### src/rtl/ifetch_queue.sv
// ifetch_queue: instruction fetch stage. Owns the fetch PC, reads the
// combinational instruction ROM and buffers {pc, word} pairs in a small
// show-ahead queue drained by a valid/ready consumer. A redirect flushes
// the queue and restarts fetch at the new (word-aligned) address.
module ifetch_queue #(
  parameter int unsigned DEPTH    = 4,
  parameter logic [31:0] RESET_PC = 32'h0000_0000
) (
  input  logic        clk,
  input  logic        reset_n,
  output logic [31:0] imem_a,
  input  logic [31:0] imem_rd,
  output logic        instr_valid,
  output logic [31:0] instr,
  output logic [31:0] instr_pc,
  input  logic        instr_ready,
  input  logic        redirect,
  input  logic [31:0] redirect_pc
);

  localparam int unsigned AW   = $clog2(DEPTH);
  localparam logic [AW:0] FULL = (AW + 1)'(DEPTH);

  logic [31:0]   fetch_pc;
  logic [31:0]   pc_mem   [DEPTH];
  logic [31:0]   word_mem [DEPTH];
  logic [AW-1:0] rd_ptr;
  logic [AW-1:0] wr_ptr;
  logic [AW:0]   count;
  logic [AW:0]   count_nxt;
  logic          push;
  logic          pop;
  logic          unused_bits;

  // Redirect target low bits are dropped to keep the fetch PC word-aligned.
  assign unused_bits = ^redirect_pc[1:0];

  assign imem_a      = fetch_pc;
  assign instr_valid = (count != '0);
  assign instr       = instr_valid ? word_mem[rd_ptr] : '0;
  assign instr_pc    = instr_valid ? pc_mem[rd_ptr]   : '0;

  // Handshake decode; a full queue never pushes, even alongside a pop.
  always_comb begin
    push      = !redirect && (count < FULL);
    pop       = instr_valid && instr_ready && !redirect;
    count_nxt = count + (AW + 1)'(push) - (AW + 1)'(pop);
  end

  // Fetch PC, queue pointers, occupancy and storage; redirect overrides all.
  always_ff @(posedge clk or negedge reset_n) begin
    if (!reset_n) begin
      fetch_pc <= RESET_PC;
      rd_ptr   <= '0;
      wr_ptr   <= '0;
      count    <= '0;
      for (int unsigned i = 0; i < DEPTH; i++) begin
        pc_mem[i]   <= '0;
        word_mem[i] <= '0;
      end
    end else if (redirect) begin
      // A head handshaken in this cycle is consumed implicitly by the flush.
      fetch_pc <= {redirect_pc[31:2], 2'b00};
      rd_ptr   <= '0;
      wr_ptr   <= '0;
      count    <= '0;
    end else begin
      if (push) begin
        pc_mem[wr_ptr]   <= fetch_pc;
        word_mem[wr_ptr] <= imem_rd;
        wr_ptr           <= wr_ptr + 1'b1;
        fetch_pc         <= fetch_pc + 32'd4;
      end
      if (pop) begin
        rd_ptr <= rd_ptr + 1'b1;
      end
      count <= count_nxt;
    end
  end

endmodule
### config.mk
export PLATFORM = ihp-sg13g2
export DESIGN_NAME = ifetch_queue
export DESIGN_NICKNAME = d
export VERILOG_FILES = /design/src/rtl/ifetch_queue.sv
export SDC_FILE = /design/constraint.sdc
export NUM_CORES = 1
export LEC_CHECK = 0
export BUFFER_PORTS_ARGS = -buffer_cell sg13g2_buf_2
export CAP_MARGIN = 30
export CORE_ASPECT_RATIO = 1.25
export CORE_MARGIN = 25
export CORE_UTILIZATION = 50
export CTS_BUF_LIST = sg13g2_buf_8
export CTS_CLUSTER_SIZE = 7
export DETAILED_ROUTE_END_ITERATION = 10
export GPL_ROUTABILITY_DRIVEN = 0
export PLACE_DENSITY_LB_ADDON = 0.3
export SLEW_MARGIN = 5
export SYNTH_ARGS = -nofsm -noshare
export SYNTH_HDL_FRONTEND = slang
export SYNTH_SLANG_ARGS = --single-unit
### constraint.sdc
create_clock -name clk -period 3 [get_ports clk]
set_input_delay 0.3 -clock clk [delete_from_list [all_inputs] [get_ports clk]]
set_output_delay 0.3 -clock clk [all_outputs]
set_load 0.01 [all_outputs]
==> results.toml, run 1 <==
[status]
status = "completed"

[power_and_ir_drop]
vdd_drop_max_mv = 8.00
cellLeakagePower_nw = 1510
areal_power_density_over_the_cells_nw_per_um2 = 424

[drt]
detail_route.wirelength_um = 45000
wire_per_inst_um = 35.2
iteration_count_of_the_initial_detailed_routing_pass = 4
metal3_length_um = 19600
route.detailed.drc = 0
via_count = 8524
wl_metal4_um = 484
drtAntennaViolNets = 0
drt-metal2-wl_um = 25000
dr.first_iter.drc_count = 411
post_drt_via_cell_ratio = 6.66

[global_routing]
use_metal3_pct = 12.3
grt_first_pass_wirelength_um = 68800
grt.overflow.total = 0
grtUsagemetal4_pct = 0.0756
number_of_global_route_vias_before_repair = 9334
metal2_usage_pct = 20.2
grt_busiest_layer = "Metal2"
grt_max_degree = 9
grt_util_all_layers_pct = 7.96
antenna_found_initial = 0

[cts]
clk-insertion-delay-late_ns = 0.29
post_cts_resize_count = 0
cts_root_buf = "buf_8"
htree_num_levels = 3
numCtsBuffers = 50
clock_sink_count = 285
clk_transition_reported_paths_ns = 0.03
number_of_buffers_inserted_by_post_cts_setup_repair = 0
tritoncts_clock_tree = "built"
cts.path.max_buffers = 3
ctsHoldBuffers = 0

[setup_path]
worst_ep_arrival_time_ns = 1.81
worst_reg2reg_path_endpoint = "pc_mem[111]"
bufs_and_invs_on_worst_path = 3
worstPathCellList = "buf_2, buf_1, mux4_1, and2_1, buf_2"
worst-r2r-cell-count = 7
crit_family = "buffers and inverters"
crit_type = "reg2out"
rrSetupSlack_ns = 1.25
critical_path_required_ns = 2.70
stage_delay_of_the_slowest_cell_on_the_critical_path_ns = 0.37
cp_slowest_cell = "dfrbpq_1"
endpoint_kind = "output port"
crit_fanout = 8
critical_path.most_common_cell = "buf_2"
crit_path_start_kind = "flop"
regToRegStartpoint = "count[2]"

[floorplanning]
initial_utilization_pct = 50.6
core_area_um2 = 48500
die-width_um = 248
well_tap_cell_count = 0
die_h_um = 298
fp-row-count = 65
num_io_pins = 165
design.die.area_um2 = 73900

[sta]
post-route-worst-setup-slack_ns = 0.890
fanout_violations = 0
tns_ns = 0
timing_limited_maximum_frequency_mhz = 474
tightestPinTransition_ns = 0.511
slew-limit-headroom_pct = 79.6
final_min_period_ns = 2.11
number_of_endpoints_with_negative_hold_slack_in_the_final_report = 0
fin_worst_skew_ns = 0.00777
setup_viol = 0
post-route-period-util_pct = 70.3
grt_setup_unrepaired = "false"
maxSlewViolCount = 0

[yosys]
synth_cell_type_count = 32
ys_warn_count = 1
syn_inst = 1004
postSynthRegisterBits = 285
mappedNetlistArea_um2 = 24500
postSynthAreaPerCell_um2 = 24.4
synth_seq_area_share_pct = 56.9

[layout]
fillers = 2414
antennaDiodeCount = 0
register_area_um2 = 14000
multiInputGateArea_um2 = 9510
final_nets = 1342
area.growth.synth_to_final_pct = 12.1
final_layout_size_suffix_gt1_share_pct = 17.6

[placed_design]
placed_wire_length_estimate_um = 34700
io_buffers = 158
detailedPlace.worstSlack_ns = 1.14

[job]
drv.max_cap_violation_count = 0

[hold_path]
hold-path-endpoint = "imem_a[2]"
worst_hold_path.num_cells = 3
hold_start = "redirect_pc[2]"
min-delay-path-class = "in2reg"
## cell usage in the layout, fill, tap and decap left out
master / instances
dfrbpq_1: 285
mux2_1: 230
buf_2: 165
buf_1: 158
and2_1: 64
mux4_1: 62
buf_8: 57
o21ai_1: 51
nand2_1: 51
nand3_1: 35
nor2b_1: 21
or4_1: 17
nor2_1: 14
nor3_1: 10
xnor2_1: 8
nand4_1: 8
xor2_1: 6
inv_1: 6
a21oi_1: 5
nand3b_1: 4
and4_1: 4
tielo: 4
nor4_1: 3
nand2b_1: 2
and3_1: 2
a22oi_1: 2
or3_1: 1
nand2_2: 1
or2_1: 1
nor4_2: 1
a21o_1: 1
inv_2: 1
## registers in the layout (all words and copies together), names as in the netlist
signal and count:
pc_mem 120, imem_a 30, rd_ptr 2, wr_ptr 2, word_mem 128, count 3
## cell usage after synthesis
library cell,instances,area share (%)
nor4_2,1,0.089
xnor2_1,8,0.47
inv_1,6,0.13
nand2b_1,2,0.074
or3_1,1,0.052
mux4_1,62,9.6
and4_1,4,0.24
buf_4,19,1.1
a21o_1,1,0.052
mux2_1,230,17
nor3_1,10,0.37
a22oi_1,2,0.088
nand3b_1,4,0.21
tielo,1,0.030
nand3_1,35,1.3
nor2b_1,21,0.78
o21ai_1,51,1.9
nor2_1,14,0.41
nand2_2,1,0.044
or4_1,17,1.0
and3_1,2,0.10
dfrbpq_1,285,57
a21oi_1,5,0.18
nand2_1,51,1.5
nor4_1,3,0.13
and2_1,64,2.4
or2_1,1,0.037
buf_1,40,1.2
buf_8,2,0.19
buf_2,47,1.7
xor2_1,6,0.35
nand4_1,8,0.35
## metrics by stage
| step | utilization (%) | cell area [um2] | hold slack [ns] | total power, W | cells |
|---|---|---|---|---|---|
| after floorplan | - | 24600 | 0.262 | 0.00870 | 1007 |
| after global placement | 54.0 | 26200 | 0.272 | 0.00931 | 1222 |
| after detailed placement | 54.0 | 26200 | 0.276 | 0.00938 | 1222 |
| after CTS | 56.8 | 27500 | 0.147 | 0.0117 | 1280 |
| after global routing | 56.8 | 27500 | 0.140 | 0.0121 | 1280 |
| final | 56.8 | 27500 | 0.169 | 0.0117 | 1280 |
## worst min-delay path: cells and delay by family
| kind | cells | cell delay, ns |
|---|---|---|
| buffers and inverters | 1 | 0.06 |
| and+or+nand+nor | 1 | 0.04 |
| AOI/OAI and AO/OA | 1 | 0.04 |
## worst max-delay path by stage
stage | startpoint | cells past startpoint | slack [ns] | endpoint
global placement | rd_ptr[0] | 5 | 1.17 | instr_pc[29]
global route | rd_ptr[0] | 5 | 0.74 | instr_pc[29]
detailed placement | rd_ptr[0] | 5 | 1.14 | instr_pc[29]
floorplan | rd_ptr[0] | 4 | 1.80 | instr[10]
CTS | rd_ptr[0] | 5 | 0.82 | instr_pc[29]
finish | rd_ptr[0] | 5 | 0.89 | instr_pc[29]
## kinds of logic after synthesis
group | Yosys count | synth area share, %
DFF | 285 | 56.9
muxes | 292 | 26.6
buffers and inverters | 114 | 4.37
and+or+nand+nor | 239 | 9.06
xor gates and xnor gates | 14 | 0.828
other | 1 | 0.0296
AOI/OAI and AO/OA | 59 | 2.21
## routing by layer
metal / vias up / share of wire (%)
Metal5: - / 0
Metal4: 0 / 1.1
Metal3: 87 / 43
Metal2: 3992 / 55
Metal1: 4445 / -
## power breakdown
group | total, W | switching, W | internal (W)
sequential | 0.00742 | 0.000490 | 0.00692
combinational | 0.00189 | 0.000685 | 0.00121
clock | 0.00236 | 0.000967 | 0.00140
## layout make-up
type | instances | share of cell area, %
Clock buffer | 57 | 4.88
Inverter | 6 | 0.119
Multi-Input combinational cell | 604 | 34.5
Timing Repair Buffer | 323 | 9.60
Sequential cell | 285 | 50.7
Tie cell | 4 | 0.105
Clock inverter | 1 | 0.0264
No activity file was read; power rests on OpenSTA's default activity.
==> inputs of run 2 (changes only) <==
- clock period: 3 -> 1.9 ns (I/O delays scaled with it)
==> run 2 against run 1 <==
  * Final cell count rose by 1.3%
  * Count of clock-buffer cells in the layout did not move
  * Total power rose by 58%
  * Core utilization rose by 0.57 points
  * Clock power rose by 58%
  * Global-route usage barely moved
  * Via count rose by 0.16%
  * Sequential share of layout area fell by 0.51 points
  * Clock skew fell by 0.0016 ns
  * Critical path type unchanged
  * Largest power group unchanged
  * Highest routed layer unchanged
==> results.toml, run 2 (synthesis gave the netlist of run 1 again) <==
[global_routing]
grt_max_degree = 9
grt.overflow.total = 0
antenna_found_initial = 0
number_of_global_route_vias_before_repair = 9302
grt_util_all_layers_pct = 7.95
grt_first_pass_wirelength_um = 68600

[cts]
clk_transition_reported_paths_ns = 0.03
clk-insertion-delay-late_ns = 0.29
tritoncts_clock_tree = "built"
number_of_buffers_inserted_by_post_cts_setup_repair = 0
clock_sink_count = 285
htree_num_levels = 3
numCtsBuffers = 50
cts.path.max_buffers = 3
cts_root_buf = "buf_8"

[setup_path]
worstPathCellList = "buf_1, or3_2, buf_2, buf_1, and2_1, buf_2"
cp_slowest_cell = "or3_2"
rrSetupSlack_ns = 0.49
worst-r2r-cell-count = 7
stage_delay_of_the_slowest_cell_on_the_critical_path_ns = 0.25
endpoint_kind = "output port"
crit_path_start_kind = "flop"
crit_fanout = 8
regToRegStartpoint = "count[2]"
critical_path_required_ns = 1.71
crit_type = "reg2out"
worst_ep_arrival_time_ns = 1.49
worst_reg2reg_path_endpoint = "pc_mem[74]"

[placed_design]
io_buffers = 158
placed_cells = 1238
post_dp_cell_area_um2 = 26400
placed_wire_length_estimate_um = 34800

[power_and_ir_drop]
cellLeakagePower_nw = 1500
vdd_drop_max_mv = 13.0
total_power_w = 0.0185
areal_power_density_over_the_cells_nw_per_um2 = 665

[layout]
final_layout_size_suffix_gt1_share_pct = 19.4
fillers = 2394
antennaDiodeCount = 0
layout.cells.most_common = "dfrbpq_1"
fin_area_um2 = 27800
max_flop_register = "word_mem"
final_cell_mix = "285 x dfrbpq_1, 230 x mux2_1, 179 x buf_2, 149 x buf_1, 64 x and2_1"
area.growth.synth_to_final_pct = 13.3
final_nets = 1358
layout.core_utilization_pct = 57.4
number_of_flip_flops_under_the_largest_register_name = 128
fin_cells = 1296

[drt]
iteration_count_of_the_initial_detailed_routing_pass = 4
dr.first_iter.drc_count = 464
wire_per_inst_um = 34.9
detail_route.wirelength_um = 45300
via_count = 8538
post_drt_via_cell_ratio = 6.59
drtAntennaViolNets = 0
route.detailed.drc = 0

[hold_path]
hold_start = "redirect_pc[10]"
hold-path-endpoint = "imem_a[10]"
min-delay-path-class = "in2reg"
worst_hold_path.num_cells = 3

[sta]
setup_viol = 0
fanout_violations = 0
tightestPinTransition_ns = 0.356
grt_setup_unrepaired = "false"
maxSlewViolCount = 0
post-route-period-util_pct = 88.6
fin_worst_skew_ns = 0.00615
number_of_endpoints_with_negative_hold_slack_in_the_final_report = 0
final_min_period_ns = 1.68
tns_ns = 0
slew-limit-headroom_pct = 85.8
timing_limited_maximum_frequency_mhz = 594

[floorplanning]
num_io_pins = 165
die-width_um = 248
fp-row-count = 65
well_tap_cell_count = 0
initial_utilization_pct = 50.6
design.die.area_um2 = 73900
die_h_um = 298
core_area_um2 = 48500

[job]
drv.max_cap_violation_count = 0

[status]
status = "completed"
-- run 2: layer usage --
metal	track usage, %	wire (um)	share of wire (%)
Metal2	19.7	25000	55
Metal3	12.7	20000	44
Metal4	0	238	0.53
Metal5	0	0	0
-- run 2: timing repair --
action                     4_1_cts  5_1_grt
hold buffers                     0        0
setup endpoints to repair        0       37
gates resized for setup          0        1
-- run 2: worst max-delay path: cells and delay by family, from the launching register on --
kind,cells,cell delay (ns)
buf+inv,4,0.63
flops,1,0.20
simple gates,2,0.37
-- run 2: how the worst max path moves through the flow --
stage | from | endpoint | slack [ns] | cells after the start
6_report | count[2] | instr[9] | 0.22 | 6
5_1_grt | count[2] | instr[9] | 0.02 | 6
4_1_cts | count[2] | instr[9] | 0.02 | 6
3_5_place_dp | count[2] | instr[9] | 0.35 | 6
3_3_place_gp | count[2] | instr[9] | 0.36 | 6
2_1_floorplan | imem_a[3] | imem_a[23] | 0.73 | 8
-- run 2: area by class of cell --
cell class / count / area (um2) / share of cell area (%)
sequential: 285 / 14000 / 50.2
multi-input combinational: 604 / 9510 / 34.2
timing repair buffer: 339 / 2920 / 10.5
clock buffer: 57 / 1340 / 4.84
inverter: 6 / 32.7 / 0.117
tie: 4 / 29.0 / 0.104
clock inverter: 1 / 7.26 / 0.0261
-- run 2: stage by stage --
step	hold slack (ns)	worst slack, ns
6_report	0.0697	0.217
5_1_grt	0.0347	0.0240
4_1_cts	0.0413	0.0186
3_5_place_dp	0.277	0.345
3_3_place_gp	0.272	0.359
2_1_floorplan	0.262	0.731
-- run 2: power breakdown --
part | switching [W] | internal [W]
clock | 0.00154 | 0.00220
sequential | 0.000757 | 0.0109
combinational | 0.00112 | 0.00194
==> inputs of run 3 (changes only) <==
- CORE_UTILIZATION: 50 -> 54
- CTS_CLUSTER_DIAMETER: not set -> 50
==> run 3 against run 2 <==
  * Sequential power about the same
  * Maximum frequency increased by 1.5%
  * Combinational power about the same
  * Clock power increased by 2%
  * Final cell count unchanged
  * Critical path depth decreased by 1
  * Critical endpoint is now instr_pc[24]
  * Highest routed layer is now Metal5
==> results.toml, run 3 (synthesis gave the netlist of run 1 again) <==
[layout]
register_area_um2 = 14000
antennaDiodeCount = 0
fin_area_um2 = 27800
final_cell_mix = "285 x dfrbpq_1, 230 x mux2_1, 175 x buf_2, 146 x buf_1, 64 x and2_1"
multiInputGateArea_um2 = 9510
layout.cells.most_common = "dfrbpq_1"
final_layout_size_suffix_gt1_share_pct = 19.2
layout.core_utilization_pct = 62.4
area.growth.synth_to_final_pct = 13.3
final_nets = 1353
number_of_flip_flops_under_the_largest_register_name = 128
max_flop_register = "word_mem"
fillers = 2050

[drt]
drtAntennaViolNets = 0
dr.first_iter.drc_count = 380
iteration_count_of_the_initial_detailed_routing_pass = 4
detail_route.wirelength_um = 44600
post_drt_via_cell_ratio = 6.55
route.detailed.drc = 0
via_count = 8492
wire_per_inst_um = 34.4

[sta]
fin_worst_skew_ns = 0.00675
grt_setup_unrepaired = "false"
setup_viol = 0
finalHoldWorstSlack_ns = 0.0742
final_min_period_ns = 1.66
fanout_violations = 0
post-route-period-util_pct = 87.2
tightestPinTransition_ns = 0.443
slew-limit-headroom_pct = 82.3
number_of_endpoints_with_negative_hold_slack_in_the_final_report = 0
post-route-worst-setup-slack_ns = 0.243
tns_ns = 0
timing_limited_maximum_frequency_mhz = 603
maxSlewViolCount = 0

[placed_design]
io_buffers = 158
placed_wire_length_estimate_um = 34300
detailedPlace.worstSlack_ns = 0.481
post_dp_cell_area_um2 = 26400

[global_routing]
antenna_found_initial = 0
grt_util_all_layers_pct = 8.35
grt_first_pass_wirelength_um = 68200
grt_max_degree = 9
grt.overflow.total = 0
number_of_global_route_vias_before_repair = 9274

[floorplanning]
die-width_um = 241
core_area_um2 = 44500
fp-row-count = 62
num_io_pins = 165
die_h_um = 288
initial_utilization_pct = 55.1
design.die.area_um2 = 69400
well_tap_cell_count = 0

[cts]
tritoncts_clock_tree = "built"
htree_num_levels = 3
cts_root_buf = "buf_8"
post_cts_resize_count = 0
clk_transition_reported_paths_ns = 0.03
clk-insertion-delay-late_ns = 0.28
ctsHoldBuffers = 0
cts.path.max_buffers = 3
clock_sink_count = 285
numCtsBuffers = 52
number_of_buffers_inserted_by_post_cts_setup_repair = 0

[setup_path]
endpoint_kind = "output port"
rrSetupSlack_ns = 0.43
worst_reg2reg_path_endpoint = "imem_a[28]"
crit_type = "reg2out"
worst_ep_arrival_time_ns = 1.47
worst-r2r-cell-count = 5
critPathLaunch = "rd_ptr[0]"
critical_path_required_ns = 1.71
crit_fanout = 8
crit_path_start_kind = "flop"
regToRegStartpoint = "imem_a[20]"

[power_and_ir_drop]
vdd_drop_max_mv = 13.8
cellLeakagePower_nw = 1260
areal_power_density_over_the_cells_nw_per_um2 = 668

[hold_path]
worst_hold_path.num_cells = 3
hold-path-endpoint = "imem_a[10]"
hold_start = "redirect_pc[10]"
min-delay-path-class = "in2reg"

[job]
drv.max_cap_violation_count = 0

[status]
status = "completed"
==> run 3: worst max path at each step <==
stage,slack [ns],to,cells after the start
finish,0.24,instr_pc[24],5
global route,0.11,instr_pc[23],5
CTS,0.19,instr[1],5
detailed placement,0.48,pc_mem[120],6
global placement,0.49,imem_a[25],5
floorplan,0.73,imem_a[23],8
==> run 3: critical path: stages, from the launching register on <==
cell	delay, ns
dfrbpq_1	0.37
buf_8	0.19
buf_4	0.18
mux4_1	0.27
and2_1	0.09
buf_2	0.08
==> run 3: area by class of cell <==
cell class              instances  share of cell area (%)
clock buffers                  59                    5.01
clock inverters                 6                   0.144
inverters                       6                   0.117
multi-input cells             604                    34.2
flip-flops and latches        285                    50.2
tie cells                       4                   0.104
repair buffers                332                    10.2
==> run 3: per-stage QoR <==
step / std cells / total power [W]
final: 1296 / 0.0186
after global routing: 1296 / 0.0193
after CTS: 1296 / 0.0187
after detailed placement: 1231 / 0.0148
after global placement: 1231 / 0.0147
after floorplan: 1007 / 0.0137
==> run 3: layer usage <==
layer   routed length (um)  global-route usage, %  up-vias
Metal1                   -                      -     4474
Metal2               24600                   20.9     3937
Metal3               19600                   13.1       79
Metal4                 418                 0.0492        2
Metal5                   7                      0        -
==> run 3: report_power, final <==
| part | internal [W] | switching (W) |
|---|---|---|
| Sequential | 0.0109 | 0.000775 |
| Combinational | 0.00193 | 0.00110 |
| Clock | 0.00229 | 0.00154 |
| Total | 0.0152 | 0.00341 |
